===== src/rtl/mem_arbiter_if.sv =====
// Bus bundle between icache, dcache, the memory arbiter and the shared RAM.
// The slave modport is the arbiter's view; master is the caches'/RAM model's view.
interface mem_arbiter_if;
  logic        iREN;
  logic [31:0] iaddr;
  logic        iwait;
  logic [31:0] iload;

  logic        dREN;
  logic        dWEN;
  logic [31:0] daddr;
  logic [31:0] dstore;
  logic        dwait;
  logic [31:0] dload;

  logic        ramREN;
  logic        ramWEN;
  logic [31:0] ramaddr;
  logic [31:0] ramstore;
  logic [31:0] ramload;
  logic        ramwait;

  modport slave (
    input  iREN, iaddr, dREN, dWEN, daddr, dstore, ramload, ramwait,
    output iwait, iload, dwait, dload, ramREN, ramWEN, ramaddr, ramstore
  );

  modport master (
    output iREN, iaddr, dREN, dWEN, daddr, dstore, ramload, ramwait,
    input  iwait, iload, dwait, dload, ramREN, ramWEN, ramaddr, ramstore
  );
endinterface


===== src/rtl/mem_arbiter.sv =====
// Shares one RAM port between icache and dcache; dcache two-word bursts are never split.
// Define MEM_ARBITER_RR_EN for round-robin arbitration; default is fixed dcache priority.
module mem_arbiter (
  input logic          CLK,
  input logic          nRST,
  mem_arbiter_if.slave bus
);

  typedef enum logic [1:0] {
    IDLE  = 2'd0,
    GNT_I = 2'd1,
    GNT_D = 2'd2
  } state_t;

  typedef enum logic {
    GRANT_I = 1'b0,
    GRANT_D = 1'b1
  } grant_t;

  state_t      r_state;
  state_t      w_nextState;
  grant_t      r_lastGrant;
  grant_t      w_nextLastGrant;
  grant_t      w_winner;
  logic [1:0]  r_burstCnt;
  logic [1:0]  w_nextBurstCnt;

  logic        w_dReq;
  logic        w_wordDone;
  logic        w_burstDone;

  logic        w_iwait;
  logic [31:0] w_iload;
  logic        w_dwait;
  logic [31:0] w_dload;
  logic        w_ramREN;
  logic        w_ramWEN;
  logic [31:0] w_ramaddr;
  logic [31:0] w_ramstore;

  assign w_dReq      = bus.dREN | bus.dWEN;
  assign w_wordDone  = (r_state == GNT_D) && !bus.ramwait;
  // The second completed word closes the burst on the same edge the counter reaches 2.
  assign w_burstDone = w_wordDone && (r_burstCnt == 2'd1);

  // Winner of a request seen in IDLE; depends only on requests, never on ramwait.
  always_comb begin
    w_winner = GRANT_I;
    if (w_dReq && bus.iREN) begin
`ifdef MEM_ARBITER_RR_EN
      w_winner = (r_lastGrant == GRANT_D) ? GRANT_I : GRANT_D;
`else
      w_winner = GRANT_D;
`endif
    end else if (w_dReq) begin
      w_winner = GRANT_D;
    end
  end

  always_comb begin
    w_nextState     = r_state;
    w_nextLastGrant = r_lastGrant;
    w_nextBurstCnt  = r_burstCnt;
    w_iwait         = 1'b1;
    w_iload         = 32'd0;
    w_dwait         = 1'b1;
    w_dload         = 32'd0;
    w_ramREN        = 1'b0;
    w_ramWEN        = 1'b0;
    w_ramaddr       = 32'd0;
    w_ramstore      = 32'd0;

    case (r_state)
      IDLE: begin
        if (w_dReq || bus.iREN) begin
          w_nextState     = (w_winner == GRANT_D) ? GNT_D : GNT_I;
          w_nextLastGrant = w_winner;
        end
      end

      GNT_I: begin
        w_ramREN  = bus.iREN;
        w_ramaddr = bus.iaddr;
        w_iwait   = bus.ramwait;
        w_iload   = bus.ramload;
        if (!bus.iREN || !bus.ramwait) begin
          w_nextState = IDLE;
        end
      end

      GNT_D: begin
        // A simultaneous read and write is treated as a write.
        w_ramWEN   = bus.dWEN;
        w_ramREN   = bus.dREN & ~bus.dWEN;
        w_ramaddr  = bus.daddr;
        w_ramstore = bus.dstore;
        w_dwait    = bus.ramwait;
        w_dload    = bus.ramload;
        if (!w_dReq || w_burstDone) begin
          w_nextState = IDLE;
        end
      end

      default: begin
        w_nextState = IDLE;
      end
    endcase

    if ((r_state != GNT_D) && (w_nextState == GNT_D)) begin
      w_nextBurstCnt = 2'd0;
    end else if (w_wordDone && (r_burstCnt != 2'd2)) begin
      w_nextBurstCnt = r_burstCnt + 2'd1;
    end
  end

  always_ff @(posedge CLK or negedge nRST) begin
    if (!nRST) begin
      r_state     <= IDLE;
      r_lastGrant <= GRANT_I;
      r_burstCnt  <= 2'd0;
    end else begin
      r_state     <= w_nextState;
      r_lastGrant <= w_nextLastGrant;
      r_burstCnt  <= w_nextBurstCnt;
    end
  end

  assign bus.iwait    = w_iwait;
  assign bus.iload    = w_iload;
  assign bus.dwait    = w_dwait;
  assign bus.dload    = w_dload;
  assign bus.ramREN   = w_ramREN;
  assign bus.ramWEN   = w_ramWEN;
  assign bus.ramaddr  = w_ramaddr;
  assign bus.ramstore = w_ramstore;

endmodule


===== src/flat_wrapper.sv =====
// flat-port wrapper written by rule: the top's interface ports become plain ports
module mem_arbiter_flat 
  (CLK, nRST, bus_iREN, bus_iaddr, bus_dREN, bus_dWEN, bus_daddr, bus_dstore, bus_ramload, bus_ramwait, bus_iwait, bus_iload, bus_dwait, bus_dload, bus_ramREN, bus_ramWEN, bus_ramaddr, bus_ramstore);
  mem_arbiter_if bus_i ();
  input logic CLK;
  input logic nRST;
  input wire logic [$bits(bus_i.iREN)-1:0] bus_iREN;
  input wire logic [$bits(bus_i.iaddr)-1:0] bus_iaddr;
  input wire logic [$bits(bus_i.dREN)-1:0] bus_dREN;
  input wire logic [$bits(bus_i.dWEN)-1:0] bus_dWEN;
  input wire logic [$bits(bus_i.daddr)-1:0] bus_daddr;
  input wire logic [$bits(bus_i.dstore)-1:0] bus_dstore;
  input wire logic [$bits(bus_i.ramload)-1:0] bus_ramload;
  input wire logic [$bits(bus_i.ramwait)-1:0] bus_ramwait;
  output wire logic [$bits(bus_i.iwait)-1:0] bus_iwait;
  output wire logic [$bits(bus_i.iload)-1:0] bus_iload;
  output wire logic [$bits(bus_i.dwait)-1:0] bus_dwait;
  output wire logic [$bits(bus_i.dload)-1:0] bus_dload;
  output wire logic [$bits(bus_i.ramREN)-1:0] bus_ramREN;
  output wire logic [$bits(bus_i.ramWEN)-1:0] bus_ramWEN;
  output wire logic [$bits(bus_i.ramaddr)-1:0] bus_ramaddr;
  output wire logic [$bits(bus_i.ramstore)-1:0] bus_ramstore;
  assign bus_i.iREN = bus_iREN;
  assign bus_i.iaddr = bus_iaddr;
  assign bus_i.dREN = bus_dREN;
  assign bus_i.dWEN = bus_dWEN;
  assign bus_i.daddr = bus_daddr;
  assign bus_i.dstore = bus_dstore;
  assign bus_i.ramload = bus_ramload;
  assign bus_i.ramwait = bus_ramwait;
  assign bus_iwait = bus_i.iwait;
  assign bus_iload = bus_i.iload;
  assign bus_dwait = bus_i.dwait;
  assign bus_dload = bus_i.dload;
  assign bus_ramREN = bus_i.ramREN;
  assign bus_ramWEN = bus_i.ramWEN;
  assign bus_ramaddr = bus_i.ramaddr;
  assign bus_ramstore = bus_i.ramstore;
  mem_arbiter u_core (.CLK(CLK), .nRST(nRST), .bus(bus_i));
endmodule

===== config.mk =====
export PLATFORM = asap7
export DESIGN_NAME = mem_arbiter_flat
export DESIGN_NICKNAME = d
export VERILOG_FILES = /design/src/rtl/mem_arbiter_if.sv /design/src/rtl/mem_arbiter.sv /design/src/flat_wrapper.sv
export SDC_FILE = /design/constraint.sdc
export NUM_CORES = 1
export LEC_CHECK = 0
export BUFFER_PORTS_ARGS = -buffer_cell BUFx2_ASAP7_75t_R
export CELL_PAD_IN_SITES_DETAIL_PLACEMENT = 1
export CELL_PAD_IN_SITES_GLOBAL_PLACEMENT = 1
export CORE_MARGIN = 0.5
export CORE_UTILIZATION = 20
export CORNER = BC
export CTS_BUF_LIST = BUFx4_ASAP7_75t_R
export DETAILED_ROUTE_END_ITERATION = 8
export PLACE_DENSITY_LB_ADDON = 0.1
export SETUP_SLACK_MARGIN = 40.0
export SLEW_MARGIN = 10
export SYNTH_ARGS = -nofsm -noshare
export SYNTH_HDL_FRONTEND = slang
export SYNTH_SLANG_ARGS = --single-unit
export TNS_END_PERCENT = 100

===== constraint.sdc =====
# times in ps, capacitances in fF
create_clock -name CLK -period 190 [get_ports CLK]
set_input_delay 19 -clock CLK [delete_from_list [all_inputs] [get_ports CLK]]
set_output_delay 19 -clock CLK [all_outputs]
set_load 2 [all_outputs]

## Yosys cells after proc, flatten, opt, wreduce, memory -nomap -nowiden

Index checks and enable logic that the tools add are counted.

| cells by class | value |
|---|---|
| bitwise logic cells | 3 |
| equality and inequality tests | 6 |
| mux-type cells | 17 |
| reduce and logical (&&, ||, !) cells | 13 |
| add/subtract/negate cells | 1 |

Operator list:

| cell | number |
|---|---|
| 32-bit 2-to-1 mux | 3 |
| 32-bit case mux with 2 select lines | 1 |
| 2-bit 2-to-1 mux | 6 |
| 2-bit case mux with 3 select lines | 1 |
| 1-bit logical AND | 5 |
| 1-bit 2-to-1 mux | 5 |
| 2-bit by 1-bit == test with 1-bit output (second input constant) | 2 |
| 2-bit == test (second input constant) | 2 |
| 2-bit inequality test (second input constant) | 2 |
| 1-bit zero test | 3 |
| 1-bit logical OR | 3 |
| 2-bit by 1-bit adder with 2-bit output (second input constant) | 1 |
| 2-bit zero test | 1 |
| 1-bit case mux with 2 select lines | 1 |
| 2-bit nonzero test | 1 |
| 1-bit bitwise AND | 1 |
| 1-bit inverter | 1 |
| 1-bit bitwise OR | 1 |

| word-level totals | value |
|---|---|
| logic and storage cells | 42 |
| register bits after elaboration | 4 |

## Depth between registers and ports, before layout

Gate-level depths: netlist of run 1.

| logic depth | value |
|---|---|
| depth after elaboration | 9 |
| gate-level depth with buffers | 5 |

## Least setup slack after synthesis of run 1

No wires, ideal clock.

| path | value |
|---|---|
| path type | register to output |
| start point | reg u_core.r_state[1] |
| end point | out bus_dload[0] |
| required time | 171.0 ps |
| path buffers | 2 |
| slack | 47.6 ps |
| cell stages (with the launch flop) | 5 |
| arrival time | 123.4 ps |
| cell sequence | DFFASRHQNx1 INVx3 BUFx6f BUFx3 AND3x1 |

| between the ends | value |
|---|---|
| word-level cells in the longest chain between the ends | 2 |

RTL lines:

| item | line | text |
|---|---|---|
| start: declaration | mem_arbiter.sv:20 | `state_t r_state;` |
| start signal: assignment | mem_arbiter.sv:122 | `r_state <= w_nextState;` |
| 2-bit == test | mem_arbiter.sv:73 | `case (r_state)` |
| 32-bit 2-to-1 mux | mem_arbiter.sv:73 |  |
| end: declaration | flat_wrapper.sv:18 | `output wire logic [$bits(bus_i.dload)-1:0] bus_dload;` |

Every way passes these cells.

## Final worst setup path of run 1

| path | value |
|---|---|
| start point | reg u_core.r_state[1] |
| end point | out bus_dwait |

| between the ends | value |
|---|---|
| word-level cells in the longest chain between the ends | 2 |

RTL lines:

| item | line | text |
|---|---|---|
| 2-bit == test | mem_arbiter.sv:73 |  |
| 1-bit 2-to-1 mux | mem_arbiter.sv:73 |  |
| end: declaration | flat_wrapper.sv:17 | `output wire logic [$bits(bus_i.dwait)-1:0] bus_dwait;` |

Every way passes these cells.

==> results of run 1 <==
[registers in the layout (all words and copies together) (netlist names)]
name	flops
u_core.r_burstCnt	2
u_core.r_state	2
[layer usage]
layer | share of wire (%) | track usage [%] | vias up
M3 | 44 | 19.9 | 330
M6 | 0 | 0 | 0
M2 | 34 | 20.6 | 1592
M7 | 0 | 0 | -
M4 | 13 | 5.07 | 156
M5 | 9.2 | 5.58 | 0
M1 | - | - | 1256
[power groups by stage]
| stage | logic (mW) | registers [mW] | clock network [mW] |
|---|---|---|---|
| 2_1_floorplan | 0.357 | 0.0490 | 0 |
| 3_3_place_gp | 0.558 | 0.0505 | 0 |
| 3_5_place_dp | 0.560 | 0.0509 | 0 |
| 4_1_cts | 0.669 | 0.0487 | 0.0500 |
| 5_1_grt | 0.703 | 0.0494 | 0.0518 |
| 6_report | 0.678 | 0.0490 | 0.0498 |
[cell families (layout without fill, tap and decap cells)]
| group | Yosys count | after routing | share of synthesized area [%] |
|---|---|---|---|
| AND/OR/NAND/NOR | 112 | 119 | 49.6 |
| AO/OA/AOI/OAI | 36 | 36 | 25.9 |
| other | 1 | 4 | 0.217 |
| buffers and inverters | 34 | 297 | 16.8 |
| flip-flops | 4 | 4 | 7.54 |
[worst max-delay path, delay by kind of cell (launching register included)]
family | cells | cell delay (ps)
buffers and inverters | 3 | 56
flip-flops | 1 | 44
AND/OR/NAND/NOR | 1 | 24
[area by class of cell]
| type | instances | area, um^2 | area share [%] |
|---|---|---|---|
| clock buffers | 3 | 0.306 | 0.683 |
| inverters | 6 | 0.437 | 0.976 |
| well taps | 74 | 2.16 | 4.81 |
| tie cells | 4 | 0.175 | 0.390 |
| repair inverters | 2 | 0.219 | 0.488 |
| flip-flops and latches | 4 | 1.52 | 3.38 |
| multi-input cells | 155 | 16.3 | 36.3 |
| repair buffers | 286 | 23.7 | 52.9 |
[path summary, 6_finish.rpt]
path / depth (start not counted) / endpoint / slack (ps)
max: 4 / bus_dwait / 4
min: 3 / u_core.r_state[0] / 3
max reg2reg: 5 / u_core.r_burstCnt[1] / 35
min reg2reg: 3 / u_core.r_burstCnt[1] / 72
max in group asynchronous: 3 / u_core.r_state[1] / 177
min in group CLK: 3 / u_core.r_state[0] / 11
[placed cells by master (no fill, tap or decap), types with 2 or more instances in the layout]
cell type | synthesis | routed
BUFx6f | 12 | 6
AND2x4 | 2 | 7
BUFx10 | 0 | 2
AND3x1 | 100 | 100
OR2x2 | 2 | 2
BUFx12f | 0 | 7
AND2x6 | 0 | 2
AO22x2 | 30 | 32
INVx1 | 4 | 4
DFFASRHQNx1 | 4 | 4
INVx6 | 1 | 2
AND5x1 | 2 | 2
NOR2x1 | 2 | 2
BUFx3 | 7 | 55
TIEHIx1 | 1 | 4
BUFx2 | 9 | 215
OR3x1 | 3 | 3
BUFx4 | 0 | 3
[timing repair]
item,in CTS,in global routing
pin swaps,8,14
endpoints found under the hold margin,4,0
cloned,13,1
setup buffers,7,0
hold buffers,2,0
gates resized for setup,82,13
setup endpoints to repair,136,135
==> metrics, run 1 <==
status=finished clean; Distinct cells, synth=21; CTS tree=built; P_sw=322 uW; Worst path slowest cell=DFFASRHQNx1; Final Hold Viols=0; Period minus WS final=186 ps; Tot Pwr=777 uW; Detail Placement HPWL=814 um; pre-CTS WS=16.0 ps; crit path cell chain=BUFx6f > BUFx10 > OR3x1 > BUFx2; Clk pin slew, worst setup/hold paths=7 ps; Seq cells post-synth=4; fin nets=596; post-place instance area=39.4 um^2; Die Span Y=11.0 um; grt ovf=0; top-count cell post-synth=AND3x1; Synth warnings=1; initial core utilization=20.2%; Fillers=792; setup TNS=0 ps; share of layout cells above drive strength 1=73.7%; Final Non-Filler Cells=534; clk root buf=BUFx4; Port Buf Inserts=265; router iterations before antenna repair=4; Worst Setup SP=u_core.r_state[1]; Synth top area share=43.5%; Hold WS=2.94 ps; sw frac=41.4%; sequential power share=6.3%; DR vias/cell=6.24; die area=122 um^2; detailed-route via count=3,334; Power Density=17,300 nW/um^2; r2r startpoint=u_core.r_state[1]; Mapped Area=20.1 um^2; placed cell count=508; DRC violations left=0; HP Class=primary input to async pin; Placer Congestion=0.567; RSZ-0062 raised after global routing=true; CP Launch Type=flop; M3 WL post-DR=488 um; most instantiated cells after synthesis=AND3x1 (100), AO22x2 (30), BUFx6f (12); DRT M2 WL=373 um; required time worst endpoint=171 ps; kind of critical path=flop to output port; Core ar.=99.8 um^2; # setup viols final=0; Detailed Route WL=1.10 mm; fin. max-slew vios=0; pin count of the biggest net entering global routing=33; worst ir drop on vdd=5170 uV; Die Wd=11.0 um; Slowest Stage Delay on Critical Path=44 ps; DR WL M4=138 um; vias in the first global route=3,340; Arr. time, crit path=167 ps; post-synthesis sequential area ratio=7.54%; fmax=5370 MHz; clk buf depth=2; clock sinks=4; CTS buffer count=3; ANT nets after route=0; Tot GR Track Use=10.4%; Setup crit end kind=output port; Clock Latency Late Sink=33 ps; Worst-Margin Slew=37.8 ps; Pleak=32.5 nW; htree depth=1; Synth Area per Inst=0.108 um^2; Finished Core Util=44.9%; first-pass GRT wire length=1.64 mm; clock power share=6.4%; Comb pwr share=87.3%; Synth Flop Type=DFFASRHQNx1; synth-to-layout area growth=123%; Final Cycle Share=98.0%; Routed wire per std cell=2.06 um; Site Rows=37; # IOs=266; Async SR Flop Fraction=100%; max_cap viols=0; Final WS setup=3.74 ps; initial DRC count=28; Syn Inst Count=187; final worst clock skew=0.515 ps; ranking of synthesized cells by area=AND3x1 (43%), AO22x2 (22%), BUFx6f (8.7%); crit-path max FO=31; Rel. slew slack=88.2%; cell taking the most area after synthesis=AND3x1; Non-Filler Cell Area, Final=44.8 um^2; number of diodes=0; Int Power=455 uW
No activity file was read; power rests on OpenSTA's default activity.
==> inputs of run 2 (changes only) <==
--- a/config.mk
+++ b/config.mk
@@ -9,7 +9,7 @@
 export CELL_PAD_IN_SITES_DETAIL_PLACEMENT = 1
 export CELL_PAD_IN_SITES_GLOBAL_PLACEMENT = 1
 export CORE_MARGIN = 0.5
-export CORE_UTILIZATION = 20
+export CORE_UTILIZATION = 18
 export CORNER = BC
 export CTS_BUF_LIST = BUFx4_ASAP7_75t_R
 export DETAILED_ROUTE_END_ITERATION = 8
==> constraint.sdc (replaced) <==
# times in ps, capacitances in fF
create_clock -name CLK -period 180 [get_ports CLK]
set_input_delay 18 -clock CLK [delete_from_list [all_inputs] [get_ports CLK]]
set_output_delay 18 -clock CLK [all_outputs]
set_load 2 [all_outputs]
==> run 2 against run 1 <==
Compared with the run above:
- the run now ends with setup timing unresolved
- non-clock buffer count rose by 5
- via count decreased by 0.51%
- final cell count rose by 1.1%
- die area increased by 10%
- worst hold slack got worse by 0.53 ps
- routed wire length up 0.91%
- register-to-register slack worse by 10 ps
- critical endpoint is now bus_ramREN
- flip-flop and latch count stayed put
- clock-buffer cell count is the same
- total power is 8.9% higher
- design area grew 2.8%
- largest power group unchanged
- clock skew decreased by 0.099 ps
==> metrics, run 2 (synthesis gave the netlist of run 1 again) <==
Rel. slew slack=87.7%; Detail Placement HPWL=822 um; Detailed Route WL=1.11 mm; htree depth=1; fin nets=598; DRC violations left=0; worst ir drop on vdd=6530 uV; first-pass GRT wire length=1.64 mm; Worst-Margin Slew=39.3 ps; Placer Congestion=0.568; synth-to-layout area growth=129%; HP Class=primary input to async pin; fmax=5400 MHz; setup TNS=-244 ps; Period minus WS final=185 ps; Clk pin slew, worst setup/hold paths=8 ps; required time worst endpoint=162 ps; Routed wire per std cell=2.06 um; CP Launch Type=flop; fin. max-slew vios=0; Core ar.=111 um^2; clk root buf=BUFx4; Site Rows=39; Tot GR Track Use=9.32%; ANT nets after route=0; post-place instance area=39.8 um^2; Setup crit end kind=output port; Final Hold Viols=0; grt ovf=0; Final WS setup=-5.04 ps; vias in the first global route=3,322; CTS buffer count=3; CTS tree=built; most frequent cells in the layout=BUFx2 (154), BUFx3 (120), AND3x1 (100), AO22x2 (31), BUFx12f (9); FF-to-FF path depth=5; status=finished with violations; Clock Latency Late Sink=33 ps; crit-path max FO=6; Final Non-Filler Cells=540; # IOs=266; end point of the critical path=bus_ramREN; failing checks=setup timing; Arr. time, crit path=167 ps; r2r startpoint=u_core.r_state[1]; commonest non-fill, non-tap cell in the layout=BUFx2; max_cap viols=0; Hold WS=2.41 ps; Final Cycle Share=103%; router iterations before antenna repair=3; r2r setup slk=25 ps; DR vias/cell=6.14; Worst Setup SP=u_core.r_state[1]; Worst path slowest cell=DFFASRHQNx1; Slowest Stage Delay on Critical Path=43 ps; RSZ-0062 raised after global routing=true; crit path cell chain=BUFx3 > BUFx6f > AND2x4 > AO32x1 > BUFx3; Pleak=34.1 nW; kind of critical path=flop to output port; clock sinks=4; initial DRC count=39; Port Buf Inserts=265; pin count of the biggest net entering global routing=27; pre-CTS WS=10.4 ps; Non-Filler Cell Area, Final=46.1 um^2; FF-to-FF End=u_core.r_burstCnt[1]; Tot Pwr=846 uW; # setup viols final=85; clk buf depth=2; placed cell count=514; share of layout cells above drive strength 1=73.6%; Power Density=18,400 nW/um^2; Die Wd=11.6 um; leading registers by flop count=u_core.r_burstCnt: 2 flops, u_core.r_state: 2 flops; final worst clock skew=0.415 ps; detailed-route via count=3,317; Critical Path Most Common Cell=BUFx3; die area=134 um^2; Die Span Y=11.6 um; number of diodes=0; Finished Core Util=41.6%; initial core utilization=18.1%
==> run 2: power by group <==
part	leakage (nW)	total, mW	internal [mW]	switching [mW]
clock network	0.228	0.0539	0.0394	0.0145
registers	0.444	0.0503	0.0414	0.00884
logic	33.4	0.742	0.426	0.316
==> run 2: how the worst min path moves through the flow <==
stage,start,to,depth (start not counted)
2_1_floorplan,nRST,u_core.r_burstCnt[0],0
3_3_place_gp,nRST,u_core.r_burstCnt[1],1
3_5_place_dp,nRST,u_core.r_burstCnt[1],1
4_1_cts,nRST,u_core.r_burstCnt[1],3
5_1_grt,nRST,u_core.r_burstCnt[1],3
6_report,nRST,u_core.r_burstCnt[1],3
==> run 2: per-layer routing <==
metal	wire [um]	global-route usage, %
M2	369	18.5
M3	493	18.3
M4	140	5.09
M5	109	3.91
M6	0	0
M7	0	0
==> run 2: layout make-up <==
cell class                 count  area [um^2]
tap                           78         2.27
multi-input combinational    153         16.0
timing repair buffer         291         25.3
sequential                     4         1.52
tie                            4        0.175
clock buffer                   3        0.306
inverter                       6        0.423
timing repair inverter         1       0.0875
fill                         816         64.8
==> run 2: timing repair <==
action / CTS / global route
pin swaps: 15 / 3
setup buffers: 10 / 0
gates resized for setup: 82 / 70
hold buffers: 2 / 0
hold endpoints to repair: 4 / 0
gates cloned: 9 / 2
endpoints found under the setup margin: 135 / 136
==> run 2: critical path, delay by kind of cell (launching register included) <==
family          cells  cell delay (ps)
compound gates      1               22
simple gates        1               12
buf+inv             3               56
flops               1               43
==> inputs of run 3 (changes only) <==
--- a/config.mk
+++ b/config.mk
@@ -14,7 +14,6 @@
 export CTS_BUF_LIST = BUFx4_ASAP7_75t_R
 export DETAILED_ROUTE_END_ITERATION = 8
 export PLACE_DENSITY_LB_ADDON = 0.1
-export SETUP_SLACK_MARGIN = 40.0
 export SLEW_MARGIN = 10
 export SYNTH_ARGS = -nofsm -noshare
 export SYNTH_HDL_FRONTEND = slang
==> run 3 against run 2 <==
Compared with the run above:
- the run still ends with setup timing unresolved
- die area unchanged
- largest power group unchanged
- routed wire length up 1.7%
- critical endpoint is now bus_ramaddr[20]
- register-to-register slack worse by 5 ps
- final cell count down 0.74%
==> metrics, run 3 (synthesis gave the netlist of run 1 again) <==
grt ovf=0; clock sinks=4; max_cap viols=0; setup TNS=-610 ps; commonest non-fill, non-tap cell in the layout=BUFx2; share of layout cells above drive strength 1=73.6%; detailed-route via count=3,313; ANT nets after route=0; Slowest Stage Delay on Critical Path=50 ps; Clk pin slew, worst setup/hold paths=8 ps; Bufs and invs on worst path=3; Pleak=32.2 nW; Power Density=17,600 nW/um^2; Final Cycle Share=105%; die area=134 um^2; fin nets=594; Detailed Route WL=1.13 mm; router iterations before antenna repair=3; r2r setup slk=21 ps; CTS tree=built; Clock Latency Late Sink=33 ps; fmax=5270 MHz; Worst path slowest cell=DFFASRHQNx1; Die Span Y=11.6 um; Period minus WS final=190 ps; most frequent cells in the layout=BUFx2 (222), AND3x1 (100), BUFx3 (51), AO22x2 (32), AND2x4 (5); Site Rows=39; Port Buf Inserts=265; CTS buffer count=3; DR vias/cell=6.18; crit-path max FO=8; Die Wd=11.6 um; fin. max-slew vios=0; Critical Path Most Common Cell=BUFx3; Final Hold Viols=0; Worst-Margin Slew=60.5 ps; Crit path max-delay family=flip-flops; leading registers by flop count=u_core.r_burstCnt: 2 flops, u_core.r_state: 2 flops; CP Launch Type=flop; Setup crit end kind=output port; clk root buf=BUFx4; # IOs=266; vias in the first global route=3,380; pin count of the biggest net entering global routing=37; initial core utilization=18.1%; Detail Placement HPWL=818 um; Core ar.=111 um^2; Rel. slew slack=81.1%; # setup viols final=130; clk buf depth=2; synth-to-layout area growth=121%; final worst clock skew=0.439 ps; crit path cell chain=INVx3 > BUFx3 > AND2x4 > AO22x2 > BUFx3; Placer Congestion=0.567; initial DRC count=56; kind of critical path=flop to output port; worst ir drop on vdd=5100 uV; status=finished with violations; Final WS setup=-9.81 ps; RSZ-0062 raised after global routing=true; Non-Filler Cell Area, Final=44.4 um^2; Routed wire per std cell=2.11 um; Fillers=828; failing checks=setup timing; required time worst endpoint=162 ps; number of diodes=0; DRC violations left=0; Arr. time, crit path=172 ps; post-place instance area=39.8 um^2; Tot GR Track Use=9.47%; first-pass GRT wire length=1.66 mm; HP Class=primary input to async pin; htree depth=1
-- run 3: repair_timing --
action | in CTS | in global routing
resized for setup | 44 | 28
endpoints found under the hold margin | 4 | 0
endpoints found under the setup margin | 132 | 132
gates cloned | 9 | 3
setup buffers | 6 | 2
pin swaps | 12 | 11
hold buffers | 2 | 0
-- run 3: metal layers --
layer,up-vias,global-route usage (%),routed length [um]
M6,0,0,0
M4,172,5.96,143
M3,324,18.1,485
M1,1251,-,-
M7,-,0,0
M2,1566,17.8,378
M5,0,4.92,123
-- run 3: final cells by class --
type / instances / area (um^2) / area share (%)
Inverter: 6 / 0.365 / 0.820
Tap cell: 78 / 2.27 / 5.12
Sequential cell: 4 / 1.52 / 3.41
Tie cell: 4 / 0.175 / 0.394
Timing Repair Buffer: 287 / 23.7 / 53.4
Multi-Input combinational cell: 154 / 16.1 / 36.2
Clock buffer: 3 / 0.306 / 0.689
-- run 3: where the power goes --
part	switching (mW)	leakage (nW)	total [mW]	internal, mW
sequential	0.0108	0.444	0.0523	0.0414
clock	0.0139	0.228	0.0534	0.0394
combinational	0.304	31.5	0.676	0.372
total	0.329	32.2	0.782	0.453
-- run 3: stage by stage --
| step | worst slack (ps) | utilization [%] | total power, mW | instances | hold slack [ps] |
|---|---|---|---|---|---|
| 2_1_floorplan | 38.6 | - | 0.428 | 190 | 1.10 |
| 5_1_grt | -13.9 | 40.1 | 0.813 | 536 | 2.33 |
| 4_1_cts | -7.51 | 38.8 | 0.767 | 531 | 2.30 |
| 3_3_place_gp | 5.37 | 35.9 | 0.647 | 511 | 17.0 |
| 6_report | -9.81 | 40.1 | 0.782 | 536 | 2.41 |
| 3_5_place_dp | 5.13 | 35.9 | 0.648 | 511 | 17.5 |
-- run 3: worst min-delay path, stage by stage --
cell,delay [ps]
BUFx2,10
BUFx2,11
BUFx2,16
-- run 3: worst paths after layout --
kind	startpoint	to	cells past startpoint
setup / recovery	u_core.r_state[1]	bus_ramaddr[20]	5
hold / removal	nRST	u_core.r_burstCnt[0]	3
setup reg to reg	u_core.r_state[0]	u_core.r_burstCnt[1]	5
hold reg to reg	u_core.r_burstCnt[1]	u_core.r_burstCnt[1]	3
max in group asynchronous	nRST	u_core.r_state[0]	3
min in group CLK	bus_dREN	u_core.r_state[0]	3
